File: config.mk
export PLATFORM = ihp-sg13g2
export DESIGN_NAME = dca_matrix_load_row_sequencer_flat
export DESIGN_NICKNAME = d
export VERILOG_FILES = /design/src/rtl/dca_matrix_load_row_sequencer_if.sv /design/src/rtl/dca_matrix_load_row_sequencer.sv /design/src/flat_wrapper.sv
export SDC_FILE = /design/constraint.sdc
export NUM_CORES = 1
export LEC_CHECK = 0
export ABC_AREA = 0
export BUFFER_PORTS_ARGS = -buffer_cell sg13g2_buf_2
export CAP_MARGIN = 20
export CORE_MARGIN = 18
export CORE_UTILIZATION = 46
export CTS_CLUSTER_DIAMETER = 40
export DETAILED_ROUTE_END_ITERATION = 16
export PLACE_DENSITY_LB_ADDON = 0.12
export SLEW_MARGIN = 20
export SYNTH_ARGS = -nofsm -noshare
export SYNTH_HDL_FRONTEND = slang
export SYNTH_SLANG_ARGS = --single-unit
File: constraint.sdc
create_clock -name clk -period 2.5 [get_ports clk]
set_input_delay 0.375 -clock clk [delete_from_list [all_inputs] [get_ports clk]]
set_output_delay 0.375 -clock clk [all_outputs]
set_load 0.05 [all_outputs]
File: src/rtl/dca_matrix_load_row_sequencer_if.sv
// Handshake bundle between the DCA front end / LSU read path and the row sequencer.
// master is the sequencer side, slave is the front end + LSU side.
interface dca_matrix_load_row_sequencer_if #(
    parameter int BW_ADDR       = 32,
    parameter int BW_STRIDE_LS3 = 16,
    parameter int BW_ROW        = 2
);
    logic                     inst_valid;
    logic                     inst_ready;
    logic [BW_ADDR-1:0]       inst_addr;
    logic [BW_STRIDE_LS3-1:0] inst_stride_ls3;
    logic [BW_ROW-1:0]        inst_num_row_m1;

    logic                     req_valid;
    logic                     req_ready;
    logic [BW_ADDR-1:0]       req_addr;
    logic [BW_ROW-1:0]        req_row_idx;
    logic                     req_last;

    logic                     rsp_done;

    modport master (
        input  inst_valid, inst_addr, inst_stride_ls3, inst_num_row_m1,
        output inst_ready,
        output req_valid, req_addr, req_row_idx, req_last,
        input  req_ready,
        input  rsp_done
    );

    modport slave (
        output inst_valid, inst_addr, inst_stride_ls3, inst_num_row_m1,
        input  inst_ready,
        input  req_valid, req_addr, req_row_idx, req_last,
        output req_ready,
        output rsp_done
    );
endinterface

File: src/rtl/dca_matrix_load_row_sequencer.sv
// Row-level sequencer for DCA matrix loads: issues one addressed read per row,
// caps unretired rows, and pulses done once every row has been retired.
//
// state | meaning
// IDLE  | waiting for a matrix load instruction
// ISSUE | issuing row requests, bounded by the outstanding cap
// DRAIN | all rows issued, waiting for the remaining retirements
// DONE  | one-cycle completion pulse
module dca_matrix_load_row_sequencer #(
    parameter int BW_ADDR         = 32,
    parameter int BW_STRIDE_LS3   = 16,
    parameter int MATRIX_SIZE     = 4,
    parameter int MAX_OUTSTANDING = 4
) (
    input  logic                           clk,
    input  logic                           rstnn,
    dca_matrix_load_row_sequencer_if.master bus,
    output logic                           busy,
    output logic                           done,
    output logic                           err
);
    localparam int BW_ROW = (MATRIX_SIZE > 1) ? $clog2(MATRIX_SIZE) : 1;
    localparam int BW_OUT = $clog2(MAX_OUTSTANDING + 1);
    localparam logic [BW_OUT-1:0] OUT_MAX = BW_OUT'(MAX_OUTSTANDING);

    generate
        if (MAX_OUTSTANDING < 1 || MAX_OUTSTANDING > 15) begin : g_bad_cfg
            $error("MAX_OUTSTANDING must be in 1..15");
        end
    endgenerate

    typedef enum logic [1:0] {
        IDLE  = 2'd0,
        ISSUE = 2'd1,
        DRAIN = 2'd2,
        DONE  = 2'd3
    } state_t;

    state_t              state;
    state_t              state_nxt;

    logic [BW_ADDR-1:0]  cur_addr;
    logic [BW_ADDR-1:0]  stride_bytes;
    logic [BW_ADDR-1:0]  stride_bytes_in;
    logic [BW_ROW-1:0]   last_row;
    logic [BW_ROW-1:0]   row_idx;
    logic [BW_OUT-1:0]   outstanding;
    logic [BW_OUT-1:0]   outstanding_nxt;

    logic                inst_ready_int;
    logic                req_valid_int;
    logic                req_last_int;
    logic                inst_hs;
    logic                req_hs;
    logic                rsp_ok;
    logic                rsp_err;

    logic [BW_STRIDE_LS3+2:0] stride_wide;

    assign stride_wide     = {bus.inst_stride_ls3, 3'b000};
    assign stride_bytes_in = BW_ADDR'(stride_wide);

    // All request-side outputs decode registers only; no input reaches them combinationally.
    assign inst_ready_int = (state == IDLE);
    assign req_valid_int  = (state == ISSUE) && (outstanding < OUT_MAX);
    assign req_last_int   = (state == ISSUE) && (row_idx == last_row);

    assign inst_hs = bus.inst_valid && inst_ready_int;
    assign req_hs  = req_valid_int && bus.req_ready;

    // A retirement with nothing outstanding is only legal if a request lands in the same cycle.
    assign rsp_ok  = bus.rsp_done && ((outstanding != '0) || req_hs);
    assign rsp_err = bus.rsp_done && (outstanding == '0) && !req_hs;

    always_comb begin
        outstanding_nxt = outstanding;
        case ({req_hs, rsp_ok})
            2'b10:   outstanding_nxt = outstanding + 1'b1;
            2'b01:   outstanding_nxt = outstanding - 1'b1;
            default: outstanding_nxt = outstanding;
        endcase
    end

    always_comb begin
        state_nxt = state;
        case (state)
            IDLE: begin
                if (inst_hs) begin
                    state_nxt = ISSUE;
                end
            end
            ISSUE: begin
                if (req_hs && req_last_int) begin
                    state_nxt = DRAIN;
                end
            end
            DRAIN: begin
                if (outstanding_nxt == '0) begin
                    state_nxt = DONE;
                end
            end
            DONE: begin
                state_nxt = IDLE;
            end
            default: begin
                state_nxt = IDLE;
            end
        endcase
    end

    always_ff @(posedge clk or negedge rstnn) begin
        if (!rstnn) begin
            state <= IDLE;
        end else begin
            state <= state_nxt;
        end
    end

    always_ff @(posedge clk or negedge rstnn) begin
        if (!rstnn) begin
            cur_addr     <= '0;
            stride_bytes <= '0;
            last_row     <= '0;
            row_idx      <= '0;
        end else if (inst_hs) begin
            cur_addr     <= bus.inst_addr;
            stride_bytes <= stride_bytes_in;
            last_row     <= bus.inst_num_row_m1;
            row_idx      <= '0;
        end else if (req_hs) begin
            cur_addr     <= cur_addr + stride_bytes;
            row_idx      <= row_idx + 1'b1;
        end
    end

    always_ff @(posedge clk or negedge rstnn) begin
        if (!rstnn) begin
            outstanding <= '0;
        end else begin
            outstanding <= outstanding_nxt;
        end
    end

    // A stray retirement wins over the clear so a same-cycle error is never lost.
    always_ff @(posedge clk or negedge rstnn) begin
        if (!rstnn) begin
            err <= 1'b0;
        end else if (rsp_err) begin
            err <= 1'b1;
        end else if (inst_hs) begin
            err <= 1'b0;
        end
    end

    assign bus.inst_ready  = inst_ready_int;
    assign bus.req_valid   = req_valid_int;
    assign bus.req_addr    = cur_addr;
    assign bus.req_row_idx = row_idx;
    assign bus.req_last    = req_last_int;

    assign busy = (state != IDLE);
    assign done = (state == DONE);
endmodule
File: src/flat_wrapper.sv
// flat-port wrapper written by rule: the top's interface ports become plain ports
module dca_matrix_load_row_sequencer_flat 
#(
    parameter int BW_ADDR         = 32,
    parameter int BW_STRIDE_LS3   = 16,
    parameter int MATRIX_SIZE     = 4,
    parameter int MAX_OUTSTANDING = 4
)
  (clk, rstnn, busy, done, err, bus_inst_valid, bus_inst_addr, bus_inst_stride_ls3, bus_inst_num_row_m1, bus_inst_ready, bus_req_valid, bus_req_addr, bus_req_row_idx, bus_req_last, bus_req_ready, bus_rsp_done);
  dca_matrix_load_row_sequencer_if #(.BW_ADDR(BW_ADDR), .BW_STRIDE_LS3(BW_STRIDE_LS3)) bus_i ();
  input  logic clk;
  input  logic rstnn;
  output logic busy;
  output logic done;
  output logic err;
  input wire logic [$bits(bus_i.inst_valid)-1:0] bus_inst_valid;
  input wire logic [$bits(bus_i.inst_addr)-1:0] bus_inst_addr;
  input wire logic [$bits(bus_i.inst_stride_ls3)-1:0] bus_inst_stride_ls3;
  input wire logic [$bits(bus_i.inst_num_row_m1)-1:0] bus_inst_num_row_m1;
  output wire logic [$bits(bus_i.inst_ready)-1:0] bus_inst_ready;
  output wire logic [$bits(bus_i.req_valid)-1:0] bus_req_valid;
  output wire logic [$bits(bus_i.req_addr)-1:0] bus_req_addr;
  output wire logic [$bits(bus_i.req_row_idx)-1:0] bus_req_row_idx;
  output wire logic [$bits(bus_i.req_last)-1:0] bus_req_last;
  input wire logic [$bits(bus_i.req_ready)-1:0] bus_req_ready;
  input wire logic [$bits(bus_i.rsp_done)-1:0] bus_rsp_done;
  assign bus_i.inst_valid = bus_inst_valid;
  assign bus_i.inst_addr = bus_inst_addr;
  assign bus_i.inst_stride_ls3 = bus_inst_stride_ls3;
  assign bus_i.inst_num_row_m1 = bus_inst_num_row_m1;
  assign bus_inst_ready = bus_i.inst_ready;
  assign bus_req_valid = bus_i.req_valid;
  assign bus_req_addr = bus_i.req_addr;
  assign bus_req_row_idx = bus_i.req_row_idx;
  assign bus_req_last = bus_i.req_last;
  assign bus_i.req_ready = bus_req_ready;
  assign bus_i.rsp_done = bus_rsp_done;
  dca_matrix_load_row_sequencer #(.BW_ADDR(BW_ADDR), .BW_STRIDE_LS3(BW_STRIDE_LS3), .MATRIX_SIZE(MATRIX_SIZE), .MAX_OUTSTANDING(MAX_OUTSTANDING)) u_core (.clk(clk), .rstnn(rstnn), .bus(bus_i), .busy(busy), .done(done), .err(err));
endmodule
==> metrics, run 1 <==
status=finished, violations left; failing checks=max-fanout violations; clk slew on worst S/H paths=0.03 ns; WHS Endpoint=u_core.bus.req_addr[8]; area fraction of the dominant cell type after synthesis=41.1%; post-CTS sizing=0; worst reg2reg endpoint=u_core.bus.req_addr[24]; Clock Latency Late Sink=0.33 ns; leading post-synthesis cells by cell area=dfrbpq_1 41%, o21ai_1 6.0%, nand2_1 5.4%, mux2_1 5.0%, nand3_1 3.7%; grt total ovfl=0; Synth Cell Area=0.00692 mm2; share of layout cells above drive strength 1=21.1%; routed via count=3,491; fin. max-slew vios=0; RePlAce Congestion=0.533; FF-to-FF setup slack=0.60 ns; Pre-antenna DRT Iters=4; syn_nets=513; Worst Path Arrival=2.10 ns; Placed Instance Area=0.00766 mm2; DRT Wirelength=14.2 mm; Total GRT Usage=7.78%; hold path cells=3; number of global-route vias before repair=3,558; Tapcell Cnt=0; RSZ-0062 raised after global routing=no; post-route setup TNS=0 ns; number of remaining DRC errors=0; I/O pin count=95; post-synthesis sequential area ratio=41.1%; Post-CTS Setup Inserts=0; Core ar.=0.0147 mm2; Setup violations, final=0; fmax=525 MHz; number of diodes=0; cell leakage power=0.455 uW; Setup CP Type=register to register; die area=0.0252 mm2; Syn Area/Cell=15.1 um2; clk buf depth=2; power density cells=691 mW/mm2; Critical R2R Launch=u_core.bus.req_addr[3]; Min-Delay Path Class=input port to register; Post-Synthesis Cells=458; post-synthesis cell type count=36; initial antenna violation count=0; H-tree Lvls=4; clk_skew=0.00782 ns; period utilization=76.1%; final net count=629; max-fanout violation count=1; Yosys warning total=1; CTS tree=done; post-route ant nets=0; root buf cell=buf_4; DIE WIDTH=159 um; worst path required time=2.70 ns; synthesized flop and latch total=58; Finished Cell Area=0.00809 mm2; r2r worst-path depth=10; Max IR drop VDD=19,200 uV; TritonCTS Buffers=17; Layout area overhead=16.9%; Main synth FF type=dfrbpq_1; number of placement rows=32; height of the die=159 um; leading area contributor after synthesis=dfrbpq_1; min-delay src=bus_inst_addr[8]; CTS sink cnt=58; initial DRC count=221; vias per cell=6.04; IO buf count=94; worst setup margin=0.597 ns; fin cells=578; Max-Slew Margin vs Limit=86.4%; cts hold-fix bufs=0; wire per inst=24.5 um; final hold vios=0; HPWL after DPL=11.3 mm; Worst Path Max Fanout=8; Starting Density=46.9%; placed insts=555; Worst Setup Slack post-DPL=0.622 ns; first-pass GRT wire length=22.9 mm; largest net degree at the start of global routing=17; worst slew pin tran=0.342 ns; minimum clock period=1.90 ns; Startpoint Class=register; max-cap violations=0; crit path capture type=register
[cell usage in the layout (no fill, tap or decap), drive strengths merged, types with 4 or more instances in the layout]
| cell | count |
|---|---|
| a21o | 13 |
| and3 | 7 |
| a221oi | 6 |
| xor2 | 14 |
| buf | 148 |
| dfrbpq | 58 |
| mux2 | 19 |
| xnor2 | 13 |
| nand3 | 28 |
| or2 | 13 |
| a22oi | 9 |
| nand2b | 6 |
| a21oi | 29 |
| nand4 | 10 |
| o21ai | 46 |
| or3 | 5 |
| and2 | 13 |
| or4 | 8 |
| nor4 | 4 |
| nor3 | 17 |
| inv | 25 |
| nor2 | 27 |
| nand2 | 51 |
[cell usage after synthesis, types with 9 or more instances]
library cell	n
buf_2	12
nor3_1	16
buf_1	12
dfrbpq_1	58
xnor2_1	13
a21oi_1	27
nor2_1	27
inv_1	19
xor2_1	14
a21o_1	12
nand3_1	28
nand2_1	51
and2_1	13
nand4_1	10
mux2_1	19
a22oi_1	9
o21ai_1	46
or2_1	9
[through the flow]
stage               hold WS, ns  utilization (%)  total power (uW)
floorplan                 0.301                -              4260
global placement          0.300             52.0              4780
detailed placement        0.303             52.0              4840
CTS                       0.194             54.8              5620
global route              0.177             54.8              5980
finish                    0.209             54.8              5590
[kinds of logic after synthesis]
| group | count (synthesis) | share of synthesized area, % |
|---|---|---|
| mux | 19 | 4.98 |
| flops | 58 | 41.1 |
| compound gates | 103 | 15.1 |
| simple gates | 198 | 26.3 |
| xor+xnor | 27 | 5.67 |
| buf+inv | 53 | 6.95 |
[worst max path at each step]
stage | from | endpoint | slack, ns | depth (start not counted)
3_3_place_gp | u_core.bus.req_addr[3] | u_core.bus.req_addr[25] | 0.67 | 10
5_1_grt | u_core.bus.req_addr[3] | u_core.bus.req_addr[24] | 0.40 | 10
2_1_floorplan | u_core.bus.req_addr[3] | u_core.bus.req_addr[30] | 0.81 | 11
6_report | u_core.bus.req_addr[3] | u_core.bus.req_addr[24] | 0.60 | 10
4_1_cts | u_core.bus.req_addr[3] | u_core.bus.req_addr[25] | 0.61 | 10
3_5_place_dp | u_core.bus.req_addr[3] | u_core.bus.req_addr[25] | 0.62 | 10
[routing by layer]
layer | part of all wire, % | global-route usage, % | vias to the layer above | routed length, um
Metal3 | 43 | 12.2 | 56 | 6150
Metal5 | 0 | 0 | - | 0
Metal1 | - | - | 1879 | -
Metal2 | 55 | 19.9 | 1556 | 7770
Metal4 | 1.8 | 0 | 0 | 257
[critical path: stages (launching register included)]
cell      delay (ns)
dfrbpq_1        0.21
a21o_1          0.14
a21oi_2         0.13
a221oi_1        0.11
buf_1           0.16
o21ai_1         0.30
a21oi_2         0.13
a22oi_1         0.20
buf_1           0.21
or4_1           0.13
nand3_1         0.07
[power by group]
group	switching, uW	internal (uW)
Clock	274	488
Combinational	1560	1020
Sequential	362	1890
Total	2190	3400
[final cells by class]
type	instances	area, um2
flip-flops and latches	58	2840
repair buffers	131	1120
multi-input cells	347	3600
clock buffers	17	392
fillers	870	6660
clock inverters	6	32.7
inverters	19	103
[registers in the layout, indices dropped and copies added (netlist names)]
signal,flops
u_core.bus.req_row_idx,2
u_core.err,1
u_core.last_row,2
u_core.bus.req_addr,32
u_core.stride_bytes,16
u_core.state,2
u_core.outstanding,3
Power figures use the tool's default switching activity.
==> run 2, diff against run 1 <==
ABC_AREA = 1   (was 0)
clock period = 1.9 ns   (was 2.5 ns; I/O delays follow)
==> metrics, run 2 <==
worst path required time=2.11 ns; leading post-synthesis cells by cell area=dfrbpq_1 46%, nand2_1 7.9%, mux2_1 5.6%, o21ai_1 5.2%, nor2_1 5.0%; syn_nets=471; worst setup margin=-0.200 ns; area fraction of the dominant cell type after synthesis=46.3%; RSZ-0062 raised after global routing=yes; Tapcell Cnt=0; fmax=476 MHz; routed via count=3,276; CP max stage delay=0.19 ns; Total GRT Usage=8.27%; power density cells=944 mW/mm2; largest net degree at the start of global routing=17; Max IR drop VDD=11,900 uV; final hold vios=0; max-fanout violation count=1; DIE WIDTH=151 um; CTS sink cnt=58; Max-Slew Margin vs Limit=86.9%; fin. max-slew vios=0; total chip power=7560 uW; clk buf depth=2; Syn Area/Cell=14.8 um2; Pre-antenna DRT Iters=4; first-pass GRT wire length=21.6 mm; Clock Latency Late Sink=0.33 ns; clk_skew=0.00391 ns; placed insts=557; Metal4 routed WL=383 um; period utilization=111%; post-route ant nets=0; final net count=651; Layout area overhead=30.5%; multi-input logic area=0.00294 mm2; Min-Delay Path Class=input port to register; vias per cell=5.39; number of global-route vias before repair=3,462; minimum clock period=2.10 ns; clk slew on worst S/H paths=0.03 ns; Yosys warning total=1; worst slew pin tran=0.329 ns; I/O pin count=95; most frequent cells in the layout=102 x buf_2, 80 x buf_1, 62 x nand2_1, 56 x inv_1, 53 x dfrbpq_1; Main synth FF type=dfrbpq_1; CTS tree=done; share of layout cells above drive strength 1=25.3%; cell leakage power=0.361 uW; root buf cell=buf_4; Starting Density=47.0%; Worst Setup Slack post-DPL=-0.199 ns; TritonCTS Buffers=17; number of placement rows=30; failing checks=max-fanout violations, negative setup slack; hold path cells=3; WL Metal2=7.17 mm; Setup violations, final=11; initial antenna violation count=0; IO buf count=94; most common cell in the netlist=nand2_1; H-tree Lvls=4; status=finished, violations left; Metal3 Wirelength=6.00 mm; fin cells=608; most frequent CP cell=nand2_2; HPWL after DPL=10.4 mm; r2r worst-path depth=26; post-synthesis sequential area ratio=46.3%; Post-Synthesis Cells=416; max-cap violations=0; commonest cells in the netlist=67 x nand2_1, 58 x dfrbpq_1, 50 x inv_1, 42 x nor2_1, 35 x o21ai_1; Synth Cell Area=0.00614 mm2; number of diodes=0; crit path max-delay cell type=dfrbpq_2; wire per inst=22.3 um; sequential standard cell area=0.00285 mm2; RePlAce Congestion=0.523; post-synthesis cell type count=29; crit path capture type=register; synthesized flop and latch total=58; leading area contributor after synthesis=dfrbpq_1; grt total ovfl=0; initial DRC count=238; Worst Path Max Fanout=3; number of remaining DRC errors=0; Worst Path Arrival=2.31 ns; max reg flops=32; Setup CP Type=register to register; commonest non-fill, non-tap cell in the layout=buf_2; Core ar.=0.0131 mm2; die area=0.0230 mm2; height of the die=151 um; DRT Wirelength=13.5 mm; FILL cells=718; Startpoint Class=register
run 2: cell count changes after synthesis, sizes merged, moves of 10 or more:
cell   change
nand3     -13
o21ai     -11
nor2      +16
nor3      -10
or2       -11
inv       +31
buf       -20
nand2     +27
run 2: worst paths after layout:
kind / from / end / slack, ns
worst max-delay path: u_core.bus.req_addr[3] / u_core.bus.req_addr[30] / -0.20
worst min-delay path: bus_inst_stride_ls3[6] / u_core.stride_bytes[9] / 0.13
worst max register to register: u_core.bus.req_addr[3] / u_core.bus.req_addr[30] / -0.20
worst min register to register: u_core.err / u_core.err / 0.30
max in group asynchronous: rstnn / u_core.bus.req_addr[21] / 1.21
min in group asynchronous: rstnn / u_core.stride_bytes[6] / 0.16
run 2: stage by stage:
step	cell area [um2]	TNS (ns)	hold slack (ns)	utilization, %
floorplan	6150	-1.19	0.289	-
global placement	7320	-0.218	0.285	56.0
detailed placement	7320	-1.17	0.287	56.0
CTS	7950	-0.824	0.115	60.9
global route	8010	-3.92	0.0912	61.3
finish	8010	-1.37	0.128	61.3
run 2: cells by family (layout without fill, tap and decap cells):
family / Yosys count / count (layout) / share of synthesized area [%]
simple gates: 169 / 169 / 22.8
xor+xnor: 19 / 19 / 4.49
buf+inv: 64 / 256 / 6.65
flops: 58 / 58 / 46.3
compound gates: 87 / 87 / 14.1
mux: 19 / 19 / 5.62
run 2: what timing repair did:
action / CTS / global route
resized for setup: 5 / 15
endpoints found under the setup margin: 11 / 15
hold buffers: 0 / 0
pin swaps: 5 / 7
setup buffers: 18 / 4
run 2: per-layer routing:
metal / part of all wire (%) / GRT usage, % / vias to the layer above
Metal5: 0.0074 / 0 / -
Metal4: 2.8 / 0.396 / 2
Metal3: 44 / 12.7 / 62
Metal2: 53 / 21.0 / 1428
Metal1: - / - / 1784
run 2: where the power goes:
| group | internal (uW) | switching [uW] |
|---|---|---|
| Clock | 690 | 388 |
| Combinational | 1470 | 2190 |
| Sequential | 2510 | 306 |
| Total | 4680 | 2890 |
run 2: critical path: cells and delay by family (launching register included):
family                 cells  cell delay, ns
AND/OR/NAND/NOR           21            1.30
buffers and inverters      3            0.32
flip-flops                 1            0.19
AO/OA/AOI/OAI              2            0.18
run 2: area by class of cell:
class,count,area share (%)
clock buffer,25,5.62
multi-input combinational,294,36.7
timing repair buffer,175,18.3
sequential,58,35.6
clock inverter,6,0.408
inverter,50,3.40
==> run 3, diff against run 2 <==
CAP_MARGIN = not set   (was 20)
PLACE_DENSITY = 0.72   (was not set)
PLACE_DENSITY_LB_ADDON = not set   (was 0.12)
==> metrics, run 3 (synthesis results as in run 2) <==
status=finished, violations left; failing checks=max-fanout violations, negative setup slack; number of diodes=0; Min-Delay Path Class=input port to register; worst reg2reg endpoint=u_core.bus.req_addr[30]; Worst Path Arrival=2.23 ns; most frequent cells in the layout=100 x buf_2, 69 x buf_1, 61 x nand2_1, 56 x inv_1, 53 x dfrbpq_1; CTS sink cnt=58; DIE WIDTH=151 um; Pre-antenna DRT Iters=4; clk_skew=0.00529 ns; cell leakage power=0.366 uW; RSZ-0062 raised after global routing=yes; Max IR drop VDD=13,300 uV; period utilization=106%; max-cap violations=0; initial DRC count=190; DRT Wirelength=12.9 mm; post-route ant nets=0; r2r worst-path depth=25; vias per cell=5.39; final net count=637; fmax=496 MHz; share of layout cells above drive strength 1=25.2%; number of placement rows=30; worst slew pin tran=0.267 ns; H-tree Lvls=4; FF-to-FF setup slack=-0.12 ns; commonest non-fill, non-tap cell in the layout=buf_2; I/O pin count=95; final hold vios=0; combinational share of power=47.3%; Starting Density=47.0%; wire per inst=21.8 um; HPWL after DPL=10.2 mm; Setup violations, final=7; fin. max-slew vios=0; multi-input logic area=0.00294 mm2; number of global-route vias before repair=3,338; largest net degree at the start of global routing=17; minimum clock period=2.02 ns; Worst Path Max Fanout=4; number of remaining DRC errors=0; worst path required time=2.11 ns; clk slew on worst S/H paths=0.03 ns; Max-Slew Margin vs Limit=89.3%; initial antenna violation count=0; Placed Instance Area=0.00730 mm2; Setup CP Type=register to register; Int Power=4590 uW; max reg flops=32; sequential standard cell area=0.00285 mm2; Core ar.=0.0131 mm2; Clock Latency Late Sink=0.33 ns; max-fanout violation count=1; TritonCTS Buffers=17; CP startpoint=u_core.stride_bytes[3]; Finished Cell Area=0.00791 mm2; IO buf count=94; Startpoint Class=register; die area=0.0230 mm2; Psw=2820 uW; hold path cells=3; power density cells=937 mW/mm2; Total GRT Usage=7.82%; WHS Endpoint=u_core.stride_bytes[14]; routed via count=3,207; FILL cells=732; root buf cell=buf_4; height of the die=151 um; CTS tree=done; Switching Fraction=38.0%; Clock power frac=14.6%; total chip power=7410 uW; RePlAce Congestion=0.517; first-pass GRT wire length=20.8 mm; clk buf depth=2; min-delay src=bus_inst_stride_ls3[11]; grt total ovfl=0; crit path capture type=register; Final Core Density=60.5%; Sequential Power Share=38.1%; Layout area overhead=28.9%; Tapcell Cnt=0; Critical R2R Launch=u_core.stride_bytes[3]; worst setup margin=-0.117 ns
-- run 3: cell types whose count changed in the layout (fill, tap and decap cells not counted) --
cell / change
nand2_2: +1
and2_1: +2
nand2_1: -1
nor2_1: +1
buf_2: -2
and2_2: -2
buf_1: -11
nor2_2: -1
-- run 3: worst max path at each step --
stage,endpoint,depth (start not counted)
5_1_grt,u_core.bus.req_addr[30],25
4_1_cts,u_core.bus.req_addr[28],23
6_report,u_core.bus.req_addr[30],25
2_1_floorplan,u_core.bus.req_addr[28],22
3_5_place_dp,u_core.bus.req_addr[28],23
3_3_place_gp,u_core.bus.req_addr[28],23
-- run 3: layer usage --
metal / wire (um) / vias up / track usage [%] / part of all wire [%]
Metal2: 6900 / 1392 / 19.2 / 53
Metal4: 204 / 0 / 0.0396 / 1.6
Metal3: 5830 / 56 / 12.8 / 45
Metal5: 0 / - / 0 / 0
Metal1: - / 1759 / - / -
-- run 3: area by class of cell --
cell class                 instances  area share, %
timing repair buffer             161           17.2
clock buffer                      26           5.78
multi-input combinational        294           37.2
clock inverter                     6          0.413
sequential                        58           36.0
inverter                          50           3.44
-- run 3: repair_timing --
item,CTS,global route
hold buffers,0,0
hold endpoints to repair,0,0
gates resized for setup,3,10
setup buffers,3,8
cloned,0,0
pin swaps,2,8
endpoints found under the setup margin,9,13
-- run 3: worst max-delay path, cell delays in order (launching register included) --
cell,delay (ns)
dfrbpq_2,0.19
nand2_2,0.06
o21ai_1,0.12
nand2_1,0.08
nand2_2,0.04
nand3_1,0.08
nand2_2,0.05
nand2_2,0.05
nand2_2,0.04
nand3_1,0.08
nand2_2,0.05
nand2_2,0.05
nand2_2,0.04
nand2_2,0.05
nand2_2,0.03
nand3_1,0.10
nand2_2,0.05
nand4_1,0.09
buf_4,0.11
nor3_2,0.13
buf_1,0.12
nand2_2,0.05
nor3_2,0.06
nor2_1,0.05
nor2_1,0.06
o21ai_1,0.06
-- run 3: power by group through the flow --
stage	combinational, uW	clock, uW	sequential (uW)
2_1_floorplan	1990	0	3320
3_5_place_dp	3420	0	2830
5_1_grt	3870	1170	2890
3_3_place_gp	3370	0	2810
6_report	3510	1080	2820
4_1_cts	3450	1100	2820
-- run 3: per-stage QoR --
stage,hold slack (ns),TNS (ns),setup slack [ns],cells
after floorplan,0.289,-1.19,-0.225,416
after global placement,0.294,-0.116,-0.0559,553
after detailed placement,0.286,-0.447,-0.117,553
after CTS,0.109,-0.319,-0.0892,587
after global routing,0.101,-2.43,-0.310,595
final,0.126,-0.530,-0.117,595
